**src/rtl/or_accumulator.sv**
```systemverilog
// or_accumulator: ORs accepted words into frames of up to FRAME_LEN words and holds each frame until delivered
module or_accumulator #(
  parameter int WIDTH     = 1,
  parameter int FRAME_LEN = 4
) (
  input  logic             clk,
  input  logic             rst_n,
  input  logic             in_valid,
  output logic             in_ready,
  input  logic [WIDTH-1:0] in_data,
  input  logic             flush,
  output logic             out_valid,
  input  logic             out_ready,
  output logic [WIDTH-1:0] out_data,
  output logic [7:0]       out_count
);
  localparam logic [7:0] FL = 8'(FRAME_LEN);
  typedef enum logic [1:0] {IDLE, ACCUM, HOLD} state_t;
  state_t           state;
  logic [WIDTH-1:0] acc, nacc;
  logic [7:0]       cnt, ncnt;
  logic             accept, close;
  // next accumulator/count and whether this cycle closes the frame; first word in IDLE loads rather than ORs
  always_comb begin
    in_ready = rst_n && (state != HOLD);
    accept   = in_valid && in_ready;
    nacc     = accept ? ((state == IDLE) ? in_data : (acc | in_data)) : acc;
    ncnt     = accept ? ((state == IDLE) ? 8'd1 : cnt + 8'd1) : cnt;
    close    = accept ? (ncnt == FL || flush) : (state == ACCUM && flush);
  end
  // frame state machine with registered frame outputs, held stable while in HOLD
  always_ff @(posedge clk or negedge rst_n) begin
    if (!rst_n) begin
      state     <= IDLE;
      acc       <= '0;
      cnt       <= '0;
      out_valid <= 1'b0;
      out_data  <= '0;
      out_count <= '0;
    end else if (state == HOLD) begin
      if (out_ready) begin
        state     <= IDLE;
        out_valid <= 1'b0;
        acc       <= '0;
        cnt       <= '0;
      end
    end else if (close) begin
      state     <= HOLD;
      out_valid <= 1'b1;
      out_data  <= nacc;
      out_count <= ncnt;
      acc       <= nacc;
      cnt       <= ncnt;
    end else if (accept) begin
      state <= ACCUM;
      acc   <= nacc;
      cnt   <= ncnt;
    end
  end
endmodule

```
**config.mk**
```make
export PLATFORM = asap7
export DESIGN_NAME = or_accumulator
export DESIGN_NICKNAME = d
export VERILOG_FILES = /design/src/rtl/or_accumulator.sv
export SDC_FILE = /design/constraint.sdc
export NUM_CORES = 1
export LEC_CHECK = 0
export ABC_AREA = 1
export ABC_CLOCK_PERIOD_IN_PS = 230
export BUFFER_PORTS_ARGS = -buffer_cell BUFx4_ASAP7_75t_R
export CAP_MARGIN = 0
export CELL_PAD_IN_SITES_DETAIL_PLACEMENT = 0
export CELL_PAD_IN_SITES_GLOBAL_PLACEMENT = 2
export CORE_ASPECT_RATIO = 0.7
export CORE_UTILIZATION = 30
export CORNER = BC
export CTS_CLUSTER_DIAMETER = 50
export DETAILED_ROUTE_END_ITERATION = 10
export HOLD_SLACK_MARGIN = 15.0
export PLACE_DENSITY_LB_ADDON = 0.1
export SKIP_LAST_GASP = 1
export SYNTH_ARGS = -nofsm -noshare
export SYNTH_HDL_FRONTEND = slang
export SYNTH_SLANG_ARGS = --single-unit
```
**constraint.sdc**
```tcl
# times in ps, capacitances in fF
create_clock -name clk -period 230 [get_ports clk]
set_input_delay 23 -clock clk [delete_from_list [all_inputs] [get_ports clk]]
set_output_delay 23 -clock clk [all_outputs]
set_load 1 [all_outputs]
```
==> results of run 1 <==
==> layer usage <==
layer | vias up | GRT usage [%]
M1 | 676 | -
M2 | 950 | 13.3
M3 | 61 | 10.9
M4 | 11 | 1.42
M5 | 0 | 0.999
M6 | 0 | 0
M7 | - | 0
==> how the worst max path moves through the flow <==
stage	to	depth (start not counted)	slack [ps]	start
floorplan	out_count[0]	13	-10	state[0]
global placement	out_count[6]	11	1	state[1]
detailed placement	out_data	11	-2	state[1]
CTS	out_count[1]	12	-1	state[1]
global route	out_count[1]	12	-10	state[1]
finish	out_count[1]	12	-2	state[1]
==> state kept, by name, indices dropped and copies added, names as in the netlist <==
| register | count |
|---|---|
| out_data | 1 |
| out_count | 8 |
| state | 2 |
| cnt | 8 |
| out_valid | 1 |
| acc | 1 |
==> tightest hold or removal path: cells and delay by family <==
| kind | cells | cell delay [ps] |
|---|---|---|
| buf+inv | 1 | 15 |
| compound gates | 1 | 8 |
| simple gates | 1 | 21 |
==> what timing repair did <==
action	4_1_cts	5_1_grt
gates cloned	0	1
pin swaps	2	1
endpoints found under the hold margin	21	0
hold buffers	3	0
setup buffers	0	1
resized for setup	2	4
endpoints found under the setup margin	11	11
==> cell type report <==
| type | instances | area (sq um) | area share, % |
|---|---|---|---|
| tie cells | 21 | 0.919 | 2.89 |
| clock buffers | 4 | 0.452 | 1.42 |
| well taps | 54 | 1.57 | 4.95 |
| flip-flops and latches | 21 | 7.96 | 25.0 |
| repair buffers | 55 | 5.50 | 17.3 |
| multi-input cells | 109 | 13.7 | 43.2 |
| inverters | 35 | 1.66 | 5.23 |
==> cell usage in the layout (no fill, tap or decap), drive strengths merged <==
master and count:
AND2 1, AND3 2, AO21 3, AO22 7
AO32 3, AOI21 21, BUF 59, DFFASRHQN 21
INV 35, NAND2 14, NAND3 6, NOR2 27
NOR3 10, OAI21 13, OAI22 1, TIEHI 21
XOR2 1
==> cell families after synthesis <==
logic type,Yosys count
and+or+nand+nor,60
AOI/OAI and AO/OA,48
buffers and inverters,41
DFF,21
other,1
xor gates and xnor gates,1
==> power by group <==
part           internal (mW)  switching (mW)
logic                  0.329           0.404
clock network         0.0473          0.0472
registers              0.223          0.0415
total                  0.599           0.493
==> cells in the mapped netlist (all sizes together) <==
master,number
AOI21,21
NOR3,10
OAI21,13
NAND2,14
TIEHI,1
AO32,3
AO21,3
OAI22,1
NAND3,6
XOR2,1
AND2,1
INV,35
DFFASRHQN,21
AND3,2
AO22,7
NOR2,27
BUF,6
==> qor.yml, run 1 <==
outcome:
  status: "finished with violations"
  violations: "negative setup slack"
route:
  vias_per_cell: 5.68
  vias: 1698
  routed_wirelength_um: 507
  m2_length_um: 226
  ant_nets: 0
  routedWlPerCell_um: 1.70
  wl_m4_um: 25
  drtIter0Drc: 28
  drc: 0
  first_pass_iters: 2
  wl_m3_um: 245
  highest_layer: "M5"
synthesis:
  synthCells: 172
  synth_compound_area_share_pct: 24.1
  yosysTopAreaCell: "DFFASRHQNx1"
  synthAdderAreaFrac_pct: 0
  synth_simple_gate_area_share_pct: 31.9
  yosysSeqAreaShare_pct: 34.0
  synth_comb_area_leader: "simple AND/OR/NAND/NOR gates"
  synth.top_cells.by_area: "DFFASRHQNx1 (34%), AOI21x1 (10%), NOR2x2 (8.7%), NOR3x1 (6.8%), OAI21x1 (6.5%)"
  synthDominantCellAreaShare_pct: 34.0
  ys_seq_elements: 21
  synthDistinctLibCells: 23
  synth_xor_area_share_pct: 0.685
  ys_warn_count: 1
  avgSynthCellArea_sq_um: 0.136
  syn_area_sq_um: 23.4
worst_hold_path:
  hold_path_class: "input pin to flop"
  hold_start: "out_ready"
  hold_depth: 3
  min_to: "out_valid"
clock_tree:
  insertion_delay_ps: 36
  clock_path_buffers: 2
  h-tree-depth: 1
  path_clk_slew_ps: 29
  cts_made_buffers: 3
  cts_tree: "done"
  cts-root-buf: "BUFx2"
  cts_sinks: 21
sta:
  period_minus_slack_ps: 232
  max-slew-margin-rel_pct: 84.0
  fmax_mhz: 4320
  fin_setup_tns_ps: -8.94
  rsz0062_at_grt: "yes"
  finalSetupViolCount: 8
  drv_slew: 0
  period_share_pct: 101
  tightest_slew_ps: 51.2
  worst_slack_ps: -1.66
  finClkSkew_ps: 2.89
  hold_viol: 0
  whs_ps: 16.0
global_route:
  grt_first_pass_wirelength_um: 832
  gr-total-overflow: 0
  grt_pass1_vias: 1676
  grt_max_degree: 21
  grt_usage_pct: 5.51
floorplanning:
  die_h_um: 9.39
  rows: 27
  core_area_sq_um: 76.8
  start_util_pct: 30.5
  io_pins: 17
  die_w_um: 12.6
  die_area_sq_um: 118
layout:
  postLayoutCellArea_sq_um: 31.8
  fillers: 402
  nNetsFinal: 252
  n_antenna_cell: 0
  fin_util_pct: 41.4
  fin_cells: 299
  syn2layout_area_growth_pct: 35.7
  drive_gt1_share_pct: 37.6
place:
  hpwl_um: 415
  place_ws_ps: -1.81
  place_area_sq_um: 30.6
  place_inst: 290
  gp_congestion: 0.567
  io_buffers: 16
setup_path:
  r2r_start: "state[1]"
  cp_max_fo: 7
  path_buf_inv: 3
  ff2ff_setup_slack_ps: -2
  critPathMaxStageDelay_ps: 59
  endpoint_kind: "flop"
  worstPathCellList: "INVx2 -> AOI21x1 -> NAND2x2 -> BUFx3 -> NOR3x1 -> OAI21x1 -> NAND2x1 -> NOR2x1 -> AOI21x1 -> BUFx6f -> NOR3x1 -> NOR2x2"
  worst-endpoint-arrival_ps: 256
  required_ps: 255
  critPathLaunchType: "flop"
  crit_family: "simple AND/OR/NAND/NOR gates"
  worstSetupPathType: "flop to flop"
  r2r_cells: 12
  rr_endpoint: "out_count[1]"
  cp_slowest_cell: "DFFASRHQNx1"
pwr:
  powerDensity_mw_per_mm2: 34400
  finalPower_mw: 1.09
  leakage_nw: 16.9
  ir_drop_uv: 9650
run:
  max_cap_violations: 0
No activity file was read; power rests on OpenSTA's default activity.
==> run 2: changes to the inputs <==
--- a/config.mk
+++ b/config.mk
@@ -14,10 +14,11 @@
 export CORE_ASPECT_RATIO = 0.7
 export CORE_UTILIZATION = 30
 export CORNER = BC
+export CTS_BUF_LIST = BUFx8_ASAP7_75t_R
 export CTS_CLUSTER_DIAMETER = 50
 export DETAILED_ROUTE_END_ITERATION = 10
 export HOLD_SLACK_MARGIN = 15.0
-export PLACE_DENSITY_LB_ADDON = 0.1
+export PLACE_DENSITY_LB_ADDON = 0.12
 export SKIP_LAST_GASP = 1
 export SYNTH_ARGS = -nofsm -noshare
 export SYNTH_HDL_FRONTEND = slang
==> run 2 against run 1 <==
Net effect: the flow still finishes with violations (negative setup slack); sequential power is essentially flat; critical endpoint is now out_count[6]; die area is the same; clock power grew 13%; fmax shrank 0.26%; clock-buffer cell count shrank 1.
==> qor.yml, run 2 (synthesized netlist as in run 1, its figures left out) <==
outcome:
  status: "finished with violations"
  violations: "negative setup slack"
place:
  place_area_sq_um: 30.5
  place_ws_ps: -2.65
  gp_congestion: 0.551
  place_inst: 290
  io_buffers: 16
  hpwl_um: 413
route:
  vias_per_cell: 5.58
  vias: 1667
  routedWlPerCell_um: 1.63
  first_pass_iters: 3
  drtIter0Drc: 12
  routed_wirelength_um: 487
  drc: 0
  ant_nets: 0
sta:
  finClkSkew_ps: 1.54
  hold_viol: 0
  rsz0062_at_grt: "yes"
  fmax_mhz: 4310
  fin_setup_tns_ps: -14.8
  tightest_slew_ps: 43.5
  period_minus_slack_ps: 232
  max-slew-margin-rel_pct: 86.4
  drv_slew: 0
  finalSetupViolCount: 9
  whs_ps: 17.6
  worst_slack_ps: -2.28
  period_share_pct: 101
setup_path:
  r2r_cells: 13
  endpoint_kind: "flop"
  ff2ff_setup_slack_ps: -2
  required_ps: 251
  r2r_start: "state[0]"
  critPathLaunchType: "flop"
  rr_endpoint: "out_count[6]"
  worstSetupPathType: "flop to flop"
  cp_max_fo: 10
  worst-endpoint-arrival_ps: 253
pwr:
  p_comb_share_pct: 65.9
  leakage_nw: 16.7
  seqPwrFrac_pct: 24.4
  swShare_pct: 44.0
  clkPwrFrac_pct: 9.7
  powerDensity_mw_per_mm2: 34800
  p_int_uw: 613
  p_switching_uw: 482
  ir_drop_uv: 8330
  finalPower_mw: 1.09
global_route:
  gr-total-overflow: 0
  grt_pass1_vias: 1612
  grt_first_pass_wirelength_um: 791
  grt_max_degree: 16
  grt_usage_pct: 5.29
layout:
  mostFrequentLayoutCells: "BUFx3 (31), INVx1 (29), AOI21x1 (21), DFFASRHQNx1 (21), TIEHIx1 (21)"
  top_regs: "cnt: 8 flops, out_count: 8 flops, state: 2 flops"
  postLayoutCellArea_sq_um: 31.5
  drive_gt1_share_pct: 35.9
  syn2layout_area_growth_pct: 34.3
  fin_util_pct: 41.0
  fin_cells: 299
  nNetsFinal: 252
  n_antenna_cell: 0
  final_common_cell: "BUFx3"
  fillers: 371
floorplanning:
  die_h_um: 9.39
  die_w_um: 12.6
  rows: 27
  start_util_pct: 30.5
  core_area_sq_um: 76.8
  io_pins: 17
  die_area_sq_um: 118
clock_tree:
  cts_sinks: 21
  h-tree-depth: 1
  cts_tree: "done"
  cts-root-buf: "BUFx8"
  path_clk_slew_ps: 13
  insertion_delay_ps: 34
  cts_made_buffers: 3
  clock_path_buffers: 2
run:
  max_cap_violations: 0
worst_hold_path:
  hold_path_class: "input pin to asynchronous set/reset pin"
## run 2: routing by layer
metal / vias to the layer above / part of all wire [%] / GRT usage, % / wire length [um]
M1: 678 / - / - / -
M3: 50 / 47 / 10.1 / 227
M4: 14 / 3.9 / 1.42 / 19
M5: 0 / 2.3 / 1.07 / 11
M6: 0 / 0 / 0 / 0
M7: - / 0 / 0 / 0
M2: 925 / 47 / 13.1 / 229
## run 2: worst max path at each step
| stage | end | slack (ps) | start |
|---|---|---|---|
| 2_1_floorplan | out_count[0] | -10 | state[0] |
| 6_report | out_count[6] | -2 | state[0] |
| 5_1_grt | out_count[6] | -11 | state[0] |
| 3_3_place_gp | out_count[4] | -0.4 | state[1] |
| 3_5_place_dp | out_count[4] | -3 | state[1] |
| 4_1_cts | out_count[6] | -1 | state[1] |
## run 2: power by group through the flow
stage | Sequential, mW | Clock (mW) | Combinational, mW
2_1_floorplan | 0.273 | 0 | 0.481
3_3_place_gp | 0.271 | 0 | 0.714
3_5_place_dp | 0.272 | 0 | 0.713
4_1_cts | 0.268 | 0.110 | 0.723
5_1_grt | 0.270 | 0.113 | 0.756
6_report | 0.267 | 0.107 | 0.721
## run 2: critical path, stage by stage, from the launching register on
cell	delay, ps
DFFASRHQNx1	53
INVx2	12
OAI21x1	12
NOR2x2	17
BUFx4f	20
NOR2x1	11
INVx1	11
OAI21x1	11
NOR2x1	10
NAND2x1	8
OAI21x1	10
BUFx6f	19
AOI21x1	12
NOR2x2	8
## run 2: layout make-up
type                            instances  area, sq um  area share, %
Clock buffer                            3        0.525           1.67
Clock inverter                          1       0.0437          0.139
Inverter                               35         1.66           5.28
Multi-Input combinational cell        109         13.4           42.7
Sequential cell                        21         7.96           25.3
Tap cell                               54         1.57           5.00
Tie cell                               21        0.919           2.92
Timing Repair Buffer                   55         5.34           17.0
## run 2: what timing repair did
action	in CTS	in global routing
resized for setup	1	0
hold endpoints to repair	21	0
hold buffers	2	0
setup buffers	2	1
setup endpoints to repair	11	11
pin swaps	1	0
==> run 3: changes to the inputs <==
--- a/config.mk
+++ b/config.mk
@@ -6,12 +6,11 @@
 export NUM_CORES = 1
 export LEC_CHECK = 0
 export ABC_AREA = 1
-export ABC_CLOCK_PERIOD_IN_PS = 230
+export ABC_CLOCK_PERIOD_IN_PS = 250
 export BUFFER_PORTS_ARGS = -buffer_cell BUFx4_ASAP7_75t_R
 export CAP_MARGIN = 0
 export CELL_PAD_IN_SITES_DETAIL_PLACEMENT = 0
 export CELL_PAD_IN_SITES_GLOBAL_PLACEMENT = 2
-export CORE_ASPECT_RATIO = 0.7
 export CORE_UTILIZATION = 30
 export CORNER = BC
 export CTS_BUF_LIST = BUFx8_ASAP7_75t_R
==> constraint.sdc (replaced) <==
# times in ps, capacitances in fF
create_clock -name clk -period 250 [get_ports clk]
set_input_delay 25 -clock clk [delete_from_list [all_inputs] [get_ports clk]]
set_output_delay 25 -clock clk [all_outputs]
set_load 1 [all_outputs]
==> run 3 against run 2 <==
Net effect: the run now ends clean; cell count shrank 1.0%; sequential share of layout area grew 1.0 points; critical endpoint is now out_count[5]; largest cell class unchanged; sequential power shrank 6%.
==> qor.yml, run 3 (synthesized netlist as in run 1, its figures left out) <==
clock_tree:
  cts-root-buf: "BUFx8"
  h-tree-depth: 1
  cts_made_buffers: 3
  clock_path_buffers: 2
  path_clk_slew_ps: 14
  insertion_delay_ps: 35
  cts_sinks: 21
  cts_tree: "done"
sta:
  max-slew-margin-rel_pct: 84.3
  drv_slew: 0
  period_share_pct: 96.5
  period_minus_slack_ps: 241
  finClkSkew_ps: 2.27
  finalSetupViolCount: 0
  hold_viol: 0
  tightest_slew_ps: 50.2
  fmax_mhz: 4140
setup_path:
  critPathMaxStageDelay_ps: 57
  worstPathCellList: "INVx2 -> OAI21x1 -> NOR2x2 -> NAND2x2 -> INVx3 -> NAND2x1 -> NAND2x1 -> INVx1 -> NOR2x1 -> AOI21x1 -> BUFx6f -> NOR3x1 -> NOR2x2"
  cp_max_fo: 10
  path_buf_inv: 4
  r2r_start: "state[0]"
  crit_family: "simple AND/OR/NAND/NOR gates"
  endpoint_kind: "flop"
  rr_endpoint: "out_count[5]"
  ff2ff_setup_slack_ps: 9
  required_ps: 273
  r2r_cells: 13
  worstSetupPathType: "flop to flop"
  cp_slowest_cell: "DFFASRHQNx1"
  critPathLaunchType: "flop"
  worst-endpoint-arrival_ps: 264
place:
  place_inst: 285
  gp_congestion: 0.499
  place_area_sq_um: 29.0
  io_buffers: 16
  hpwl_um: 394
floorplanning:
  rows: 32
  die_area_sq_um: 117
  io_pins: 17
  core_area_sq_um: 76.0
  die_w_um: 10.8
  start_util_pct: 30.8
  die_h_um: 10.8
outcome:
  status: "complete, no violations"
route:
  first_pass_iters: 3
  vias_per_cell: 5.53
  drtIter0Drc: 28
  routed_wirelength_um: 477
  drc: 0
  routedWlPerCell_um: 1.61
  ant_nets: 0
  vias: 1636
global_route:
  gr-total-overflow: 0
  grt_usage_pct: 5.12
  grt_max_degree: 17
  grt_pass1_vias: 1547
  grt_first_pass_wirelength_um: 770
layout:
  fillers: 378
  nNetsFinal: 239
  postLayoutCellArea_sq_um: 30.3
  seq_area_sq_um: 7.96
  syn2layout_area_growth_pct: 29.2
  drive_gt1_share_pct: 30.6
  fin_util_pct: 39.8
  n_antenna_cell: 0
  top_regs: "cnt: 8 flops, out_count: 8 flops, state: 2 flops"
  mostFrequentLayoutCells: "INVx1 (31), AOI21x1 (21), DFFASRHQNx1 (21), TIEHIx1 (21), BUFx3 (20)"
  final_common_cell: "INVx1"
  multi_input_area_sq_um: 13.3
  fin_cells: 296
pwr:
  p_switching_uw: 433
  p_comb_share_pct: 63.2
  leakage_nw: 15.2
  powerDensity_mw_per_mm2: 31400
  clkPwrFrac_pct: 10.5
  seqPwrFrac_pct: 26.3
  swShare_pct: 45.6
  p_int_uw: 516
  finalPower_uw: 949
  ir_drop_uv: 4700
worst_hold_path:
  hold_start: "out_ready"
  min_to: "out_valid"
  hold_depth: 3
  hold_path_class: "input pin to flop"
run:
  max_cap_violations: 0
==> run 3: tightest hold or removal path: stages <==
cell	delay, ps
BUFx4	14
AND3x1	22
OAI21x1	8
==> run 3: how the worst max path moves through the flow <==
stage,cells past startpoint,end,slack [ps],startpoint
detailed placement,12,out_count[1],-5,state[0]
CTS,12,out_count[5],4,state[0]
global placement,12,out_count[0],-2,state[0]
finish,13,out_count[5],9,state[0]
global route,13,out_count[5],-0.2,state[0]
floorplan,13,out_count[0],0.2,cnt[0]
==> run 3: power groups by stage <==
stage	Clock (mW)	Sequential, mW	Combinational (mW)
final	0.0996	0.250	0.599
after global routing	0.105	0.254	0.630
after CTS	0.101	0.251	0.599
after detailed placement	0	0.254	0.593
after global placement	0	0.253	0.592
after floorplan	0	0.251	0.437
==> run 3: metal layers <==
layer | up-vias | global-route usage, % | routed length [um]
M7 | - | 0 | 0
M6 | 0 | 0 | 0
M5 | 0 | 1.60 | 14
M4 | 13 | 1.34 | 26
M3 | 61 | 9.75 | 235
M2 | 910 | 12.3 | 200
M1 | 652 | - | -
==> run 3: cell type report <==
type / count / share of cell area [%]
clock buffer: 3 / 1.73
clock inverter: 1 / 0.193
inverter: 35 / 5.35
multi-input combinational: 109 / 43.9
sequential: 21 / 26.3
tap: 64 / 6.17
tie: 21 / 3.03
timing repair buffer: 42 / 13.3
==> run 3: per-stage QoR <==
stage	setup WS [ps]	TNS [ps]	hold slack (ps)
global route	-0.164	-0.164	21.5
finish	8.66	0	21.7
global placement	-1.93	-13.0	30.5
floorplan	0.248	0	8.10
CTS	4.35	0	21.8
detailed placement	-4.91	-36.7	30.9
==> run 3: what timing repair did <==
item / CTS / global route
pin swaps: 1 / 1
gates cloned: 0 / 0
setup buffers: 1 / 3
hold buffers: 3 / 0
resized for setup: 0 / 1
endpoints found under the setup margin: 11 / 9
endpoints found under the hold margin: 12 / 0
